### config.mk
export PLATFORM = ihp-sg13g2
export DESIGN_NAME = ro_freq_counter_flat
export DESIGN_NICKNAME = d
export VERILOG_FILES = /design/src/rtl/ro_freq_counter_if.sv /design/src/rtl/ro_freq_counter.sv /design/src/flat_wrapper.sv
export SDC_FILE = /design/constraint.sdc
export NUM_CORES = 1
export LEC_CHECK = 0
export ABC_AREA = 1
export BUFFER_PORTS_ARGS = -buffer_cell sg13g2_buf_2
export CAP_MARGIN = 5
export CORE_MARGIN = 20
export CORE_UTILIZATION = 62
export CTS_BUF_LIST = sg13g2_buf_16
export DETAILED_ROUTE_END_ITERATION = 10
export PLACE_DENSITY = 0.88
export SYNTH_ARGS = -nofsm -noshare
export SYNTH_HDL_FRONTEND = slang
export SYNTH_SLANG_ARGS = --single-unit
### constraint.sdc
create_clock -name wb_clk_i -period 5.9 [get_ports wb_clk_i]
set_input_delay 0.59 -clock wb_clk_i [delete_from_list [all_inputs] [get_ports wb_clk_i]]
set_output_delay 0.59 -clock wb_clk_i [all_outputs]
set_load 0.01 [all_outputs]
### src/rtl/ro_freq_counter_if.sv
// Wishbone slave bus bundle for the ring-oscillator frequency counter.
interface ro_freq_counter_if;
  logic        wbs_stb_i;
  logic        wbs_cyc_i;
  logic        wbs_we_i;
  logic [3:0]  wbs_sel_i;
  logic [31:0] wbs_adr_i;
  logic [31:0] wbs_dat_i;
  logic        wbs_ack_o;
  logic [31:0] wbs_dat_o;

  modport slave (
    input  wbs_stb_i, wbs_cyc_i, wbs_we_i, wbs_sel_i, wbs_adr_i, wbs_dat_i,
    output wbs_ack_o, wbs_dat_o
  );

  modport master (
    output wbs_stb_i, wbs_cyc_i, wbs_we_i, wbs_sel_i, wbs_adr_i, wbs_dat_i,
    input  wbs_ack_o, wbs_dat_o
  );
endinterface

### src/rtl/ro_freq_counter.sv
// Ring-oscillator frequency counter: selects one of N_RO oscillators, enables
// it, counts its rising edges over a programmable gate window and reports the
// result over a Wishbone slave port. Supports continuous mode, abort,
// overflow detection and a level interrupt.
module ro_freq_counter #(
  parameter int N_RO       = 16,
  parameter int CNT_W      = 24,
  parameter int GATE_W     = 20,
  parameter int SETTLE_CYC = 16,
  localparam int SEL_W     = (N_RO > 1) ? $clog2(N_RO) : 1
) (
  input  logic                 wb_clk_i,
  input  logic                 wb_rst_ni,
  ro_freq_counter_if.slave     wb,
  input  logic [N_RO-1:0]      ro_in,
  output logic                 ro_start_o,
  output logic [SEL_W-1:0]     mux_sel_o,
  output logic                 irq_o
);

  localparam int ST_W = (SETTLE_CYC > 1) ? $clog2(SETTLE_CYC + 1) : 1;
  localparam logic [GATE_W-1:0] GATE_RST = GATE_W'(1000);

  typedef enum logic [1:0] {
    S_IDLE,
    S_SETTLE,
    S_GATE,
    S_DONE
  } state_t;

  state_t state;

  // Configuration / result registers
  logic              ctrl_cont;
  logic              ctrl_ie;
  logic [SEL_W-1:0]  ctrl_sel;
  logic [GATE_W-1:0] gate_reg;
  logic [CNT_W-1:0]  count_reg;
  logic              ovf_reg;
  logic              done_reg;

  // Measurement datapath
  logic [ST_W-1:0]   settle_cnt;
  logic [GATE_W-1:0] gate_cnt;
  logic [CNT_W-1:0]  edge_cnt;
  logic              ovf_flag;

  // Input synchroniser and edge detect
  logic [N_RO-1:0]   s1, s2, s3;
  logic              ro_edge;

  // Bus decode
  logic              req;
  logic              wr;
  logic [1:0]        addr;
  logic              wr_ctrl, wr_gate, wr_status;
  logic              busy;
  logic              start_req;
  logic              abort_req;
  logic [GATE_W-1:0] gate_load;
  logic [31:0]       rdata;
  logic              unused_bits;

  assign req       = wb.wbs_stb_i & wb.wbs_cyc_i;
  assign wr        = req & wb.wbs_ack_o & wb.wbs_we_i;
  assign addr      = wb.wbs_adr_i[3:2];
  assign wr_ctrl   = wr && (addr == 2'd0);
  assign wr_gate   = wr && (addr == 2'd1);
  assign wr_status = wr && (addr == 2'd3);
  assign busy      = (state != S_IDLE);
  assign abort_req = wr_ctrl & wb.wbs_dat_i[2];
  assign start_req = wr_ctrl & wb.wbs_dat_i[0] & ~wb.wbs_dat_i[2] & ~busy;
  assign gate_load = (gate_reg == '0) ? GATE_W'(1) : gate_reg;
  assign ro_edge   = s2[mux_sel_o] & ~s3[mux_sel_o];

  assign unused_bits = ^{wb.wbs_sel_i, wb.wbs_adr_i[31:4], wb.wbs_adr_i[1:0],
                         wb.wbs_dat_i};

  // Read-data mux for the addressed register
  always_comb begin
    rdata = '0;
    case (addr)
      2'd0: begin
        rdata[1]            = ctrl_cont;
        rdata[3]            = ctrl_ie;
        rdata[8 +: SEL_W]   = ctrl_sel;
      end
      2'd1: rdata[GATE_W-1:0] = gate_reg;
      2'd2: rdata[CNT_W-1:0]  = count_reg;
      default: rdata[2:0]     = {ovf_reg, done_reg, busy};
    endcase
  end

  // Single-cycle Wishbone acknowledge with registered read data
  always_ff @(posedge wb_clk_i) begin
    if (!wb_rst_ni) begin
      wb.wbs_ack_o <= 1'b0;
      wb.wbs_dat_o <= '0;
    end else begin
      wb.wbs_ack_o <= req & ~wb.wbs_ack_o;
      wb.wbs_dat_o <= (req & ~wb.wbs_ack_o & ~wb.wbs_we_i) ? rdata : '0;
    end
  end

  // Control and gate-length register writes; SEL/GATE frozen while busy
  always_ff @(posedge wb_clk_i) begin
    if (!wb_rst_ni) begin
      ctrl_cont <= 1'b0;
      ctrl_ie   <= 1'b0;
      ctrl_sel  <= '0;
      gate_reg  <= GATE_RST;
    end else begin
      if (wr_ctrl) begin
        ctrl_cont <= wb.wbs_dat_i[1];
        ctrl_ie   <= wb.wbs_dat_i[3];
        if (!busy) ctrl_sel <= wb.wbs_dat_i[8 +: SEL_W];
      end
      if (wr_gate && !busy) gate_reg <= wb.wbs_dat_i[GATE_W-1:0];
    end
  end

  // Two-flop synchroniser plus delay flop for edge detection
  always_ff @(posedge wb_clk_i) begin
    if (!wb_rst_ni) begin
      s1 <= '0;
      s2 <= '0;
      s3 <= '0;
    end else begin
      s1 <= ro_in;
      s2 <= s1;
      s3 <= s2;
    end
  end

  // Measurement FSM, result registers, sticky DONE and interrupt
  always_ff @(posedge wb_clk_i) begin
    if (!wb_rst_ni) begin
      state      <= S_IDLE;
      ro_start_o <= 1'b0;
      mux_sel_o  <= '0;
      settle_cnt <= '0;
      gate_cnt   <= '0;
      edge_cnt   <= '0;
      ovf_flag   <= 1'b0;
      count_reg  <= '0;
      ovf_reg    <= 1'b0;
      done_reg   <= 1'b0;
      irq_o      <= 1'b0;
    end else begin
      irq_o <= done_reg & ctrl_ie;
      // W1C first so an FSM set in the same cycle overrides it
      if (wr_status && wb.wbs_dat_i[1]) done_reg <= 1'b0;
      if (abort_req) begin
        state      <= S_IDLE;
        ro_start_o <= 1'b0;
      end else begin
        case (state)
          S_IDLE: begin
            if (start_req) begin
              // SEL arrives in the same write as START, so take it from the bus
              mux_sel_o  <= wb.wbs_dat_i[8 +: SEL_W];
              gate_cnt   <= gate_load;
              settle_cnt <= ST_W'(SETTLE_CYC);
              edge_cnt   <= '0;
              ovf_flag   <= 1'b0;
              ro_start_o <= 1'b1;
              state      <= S_SETTLE;
            end
          end
          S_SETTLE: begin
            edge_cnt <= '0;
            ovf_flag <= 1'b0;
            if (settle_cnt <= ST_W'(1)) state <= S_GATE;
            else settle_cnt <= settle_cnt - ST_W'(1);
          end
          S_GATE: begin
            if (ro_edge) begin
              if (edge_cnt == '1) ovf_flag <= 1'b1;
              else edge_cnt <= edge_cnt + CNT_W'(1);
            end
            if (gate_cnt <= GATE_W'(1)) state <= S_DONE;
            else gate_cnt <= gate_cnt - GATE_W'(1);
          end
          default: begin
            count_reg <= edge_cnt;
            ovf_reg   <= ovf_flag;
            done_reg  <= 1'b1;
            if (ctrl_cont) begin
              edge_cnt <= '0;
              ovf_flag <= 1'b0;
              gate_cnt <= gate_load;
              state    <= S_GATE;
            end else begin
              ro_start_o <= 1'b0;
              state      <= S_IDLE;
            end
          end
        endcase
      end
    end
  end

endmodule

### src/flat_wrapper.sv
// flat-port wrapper written by rule: the top's interface ports become plain ports
module ro_freq_counter_flat 
#(
  parameter int N_RO       = 16,
  parameter int CNT_W      = 24,
  parameter int GATE_W     = 20,
  parameter int SETTLE_CYC = 16,
  localparam int SEL_W     = (N_RO > 1) ? $clog2(N_RO) : 1
)
  (wb_clk_i, wb_rst_ni, ro_in, ro_start_o, mux_sel_o, irq_o, wb_wbs_stb_i, wb_wbs_cyc_i, wb_wbs_we_i, wb_wbs_sel_i, wb_wbs_adr_i, wb_wbs_dat_i, wb_wbs_ack_o, wb_wbs_dat_o);
  ro_freq_counter_if wb_i ();
  input  logic wb_clk_i;
  input  logic wb_rst_ni;
  input  logic [N_RO-1:0] ro_in;
  output logic ro_start_o;
  output logic [SEL_W-1:0] mux_sel_o;
  output logic irq_o;
  input wire logic [$bits(wb_i.wbs_stb_i)-1:0] wb_wbs_stb_i;
  input wire logic [$bits(wb_i.wbs_cyc_i)-1:0] wb_wbs_cyc_i;
  input wire logic [$bits(wb_i.wbs_we_i)-1:0] wb_wbs_we_i;
  input wire logic [$bits(wb_i.wbs_sel_i)-1:0] wb_wbs_sel_i;
  input wire logic [$bits(wb_i.wbs_adr_i)-1:0] wb_wbs_adr_i;
  input wire logic [$bits(wb_i.wbs_dat_i)-1:0] wb_wbs_dat_i;
  output wire logic [$bits(wb_i.wbs_ack_o)-1:0] wb_wbs_ack_o;
  output wire logic [$bits(wb_i.wbs_dat_o)-1:0] wb_wbs_dat_o;
  assign wb_i.wbs_stb_i = wb_wbs_stb_i;
  assign wb_i.wbs_cyc_i = wb_wbs_cyc_i;
  assign wb_i.wbs_we_i = wb_wbs_we_i;
  assign wb_i.wbs_sel_i = wb_wbs_sel_i;
  assign wb_i.wbs_adr_i = wb_wbs_adr_i;
  assign wb_i.wbs_dat_i = wb_wbs_dat_i;
  assign wb_wbs_ack_o = wb_i.wbs_ack_o;
  assign wb_wbs_dat_o = wb_i.wbs_dat_o;
  ro_freq_counter #(.N_RO(N_RO), .CNT_W(CNT_W), .GATE_W(GATE_W), .SETTLE_CYC(SETTLE_CYC)) u_core (.wb_clk_i(wb_clk_i), .wb_rst_ni(wb_rst_ni), .wb(wb_i), .ro_in(ro_in), .ro_start_o(ro_start_o), .mux_sel_o(mux_sel_o), .irq_o(irq_o));
endmodule
==> reports/summary.txt <==
CTS tree - done
combinational share of power - 8.7%
register-to-register setup slack - 3300 ps
fin. max-slew vios - 0
ratio of cells with drive above 1 in the final layout - 10.9%
# rows - 41
cell taking the most area after synthesis - dfrbpq_1
# IOs - 128
Critical Path Max Stage Delay - 280 ps
Cell variety after synth - 30
Tmin final - 2630 ps
worst min-delay path startpoint - u_core.s1[1]
hpwl dp - 21800 microns
worst setup path category - input port to flop
Worst-Skew Late Latency - 290 ps
Leak - 447 nW
critical path, cell by cell - buf_2, nand2_1, nor3_2, nand2_1, nor2_1, nand3b_1, nand2_1, nand2_1, nor2_1, nand2_1, inv_2, buf_1, nand2_1, a21oi_1, nand2b_1, a21oi_1
Layout fillers - 850
clk buf depth - 3
initial antenna violation count - 0
WHS Endpoint - u_core.s2[1]
YS warnings - 1
Layout Nets - 1404
Reg clk slew, reported paths - 20 ps
global route total overflow - 0
top-count cell post-synth - dfrbpq_1
Syn Inst Count - 998
r2r worst-path depth - 14
hold depth - 2
Max Freq - 381 MHz
port bufs - 73
status - finished, violations left
vias in the first global route - 7404
commonest cells in the netlist - 183 x dfrbpq_1, 165 x inv_1, 132 x nand2_1
VDD IR-drop max - 8.51 mV
number of clock buffers inserted by TritonCTS - 49
die area - 39400 sq um
Final Hold Fails - 0
area share of the largest cell type after synthesis - 57.6%
final WL - 32900 microns
sequential fraction of the synthesis area - 57.6%
# setup viols final - 0
vias per inst - 5.90
syn_area_per_cell - 15.6 sq um
Crit Reg-Reg Startpoint - u_core.edge_cnt[1]
mapped cell area - 15600 sq um
ranking of synthesized cells by area - dfrbpq_1 58%, a21oi_1 6.4%, nand2_1 6.2%, inv_1 5.8%, o21ai_1 5.2%
most frequent CP cell - nand2_1
max-fanout violation count - 1
#FFs+latches synth - 183
Die H - 198 microns
Final ANT Viol Nets - 0
All-Layer GR Usage - 11.3%
sequential share of power - 47.7%
final cycle utilization of the critical path - 44.5%
Detailed Routing Iterations Pass 1 - 5
slowest library cell on the worst path - nand3b_1
hold_buf cts - 0
initial drt markers - 731
pin count of the biggest net entering global routing - 17
first-pass GRT wire length - 50800 microns
post-CTS sizing - 0
Slew HR - 84.2%
switch share - 19.2%
DRC errors left - 0
multi-input gate area in the final layout - 5210 sq um
GPL Wtd Cong - 0.525
floorplan die width - 198 microns
Sw Pwr - 0.737 mW
Crit Path Max Fanout - 8
RSZ-0062 raised after global routing - false
CP startpoint kind - input port
Placed Area - 17600 sq um
failing checks - max-fanout violations
clock root buffer - buf_16
ant diodes - 0
# Taps - 0
Min-Delay Path Class - flop to flop
Final Cell Area - 19900 sq um
FF-to-FF End - u_core.edge_cnt[16]
routed via count - 7794
worst path bufs/invs - 3
TNS Setup - 0 ps
Arrival @ worst endpoint - 2790 ps
PD cells - 193 nW/um^2
Worst setup EP type - flop
Area growth, synth to finish - 27.6%
CP top delay family - simple AND/OR/NAND/NOR gates
Top FF cell, synth - dfrbpq_1
Worst-Margin Slew - 397 ps
Data required, critical path - 6060 ps
clock sinks - 183
Internal Power - 3.10 mW
Layout Skew - 11.3 ps
FF/Latch Area - 8960 sq um
post-CTS setup buffer count - 0
WL/cell - 24.9 microns
Initial Util - 63.6%
clock share of power - 43.6%
# H-tree levels - 5
CORE AREA - 24500 sq um
Max-cap violations - 0
-- power groups by stage --
stage | combinational [mW] | sequential, mW | clock (mW)
2_1_floorplan | 0.247 | 1.83 | 0
3_3_place_gp | 0.298 | 1.84 | 0
3_5_place_dp | 0.312 | 1.84 | 0
4_1_cts | 0.323 | 1.83 | 1.68
5_1_grt | 0.375 | 1.84 | 1.73
6_report | 0.333 | 1.83 | 1.67
-- cell usage in the layout (no fill, tap or decap) --
cell	n
tiehi	183
nor2b_1	3
nand2b_1	19
inv_1	174
nor3_1	7
nand2_2	3
nand2_1	132
buf_1	62
nor3_2	6
nor4_1	7
buf_16	49
a21oi_1	109
a22oi_1	23
nor2_2	11
tielo	8
dfrbpq_1	183
a21o_1	1
nand3b_1	13
xnor2_1	3
and3_1	1
a221oi_1	6
nand4_1	6
a21oi_2	1
nor2_1	77
o21ai_1	89
inv_2	1
nand3_1	71
buf_2	73
or3_1	1
-- stage by stage --
step	std cells	worst slack (ps)	power (mW)	utilization (%)	hold WS, ps
4_1_cts	1322	3330	3.83	81.1	247
3_5_place_dp	1264	3090	2.15	71.8	245
3_3_place_gp	1264	3260	2.14	71.8	245
5_1_grt	1322	3000	3.95	81.1	252
6_report	1322	3270	3.84	81.1	246
2_1_floorplan	1187	3710	2.07	-	241
-- how the worst max path moves through the flow --
| stage | start | slack (ps) | to | cells after the start |
|---|---|---|---|---|
| 6_report | wb_wbs_cyc_i | 3270 | u_core.gate_cnt[19] | 16 |
| 5_1_grt | u_core.edge_cnt[2] | 3000 | u_core.edge_cnt[16] | 14 |
| 4_1_cts | u_core.edge_cnt[1] | 3330 | u_core.edge_cnt[16] | 14 |
| 3_5_place_dp | wb_wbs_stb_i | 3090 | u_core.gate_cnt[19] | 16 |
| 3_3_place_gp | wb_wbs_cyc_i | 3260 | u_core.gate_cnt[19] | 16 |
| 2_1_floorplan | wb_wbs_cyc_i | 3710 | u_core.edge_cnt[10] | 15 |
-- tightest hold or removal path: stages (launching register included) --
cell	delay [ps]
dfrbpq_1	160
nand2_1	30
inv_1	20
-- kinds of logic after synthesis --
| group | after synthesis | share of synthesized area, % |
|---|---|---|
| compound gates | 229 | 13.9 |
| buf+inv | 224 | 8.78 |
| xor+xnor | 3 | 0.280 |
| flops | 183 | 57.6 |
| simple gates | 357 | 19.3 |
| other cells | 2 | 0.0933 |
-- cell type report --
class	count	share of cell area, %
repair buffers	135	5.60
flip-flops and latches	183	45.2
multi-input cells	589	26.2
tie cells	191	6.98
clock buffers	49	11.2
inverters	166	4.56
clock inverters	9	0.247
-- layer usage --
metal	GRT usage [%]	wire, microns	up-vias
Metal5	0	53	-
Metal4	0.978	3260	8
Metal3	15.0	12500	472
Metal2	31.1	17100	3495
Metal1	-	-	3819
No activity file was read; power rests on OpenSTA's default activity.
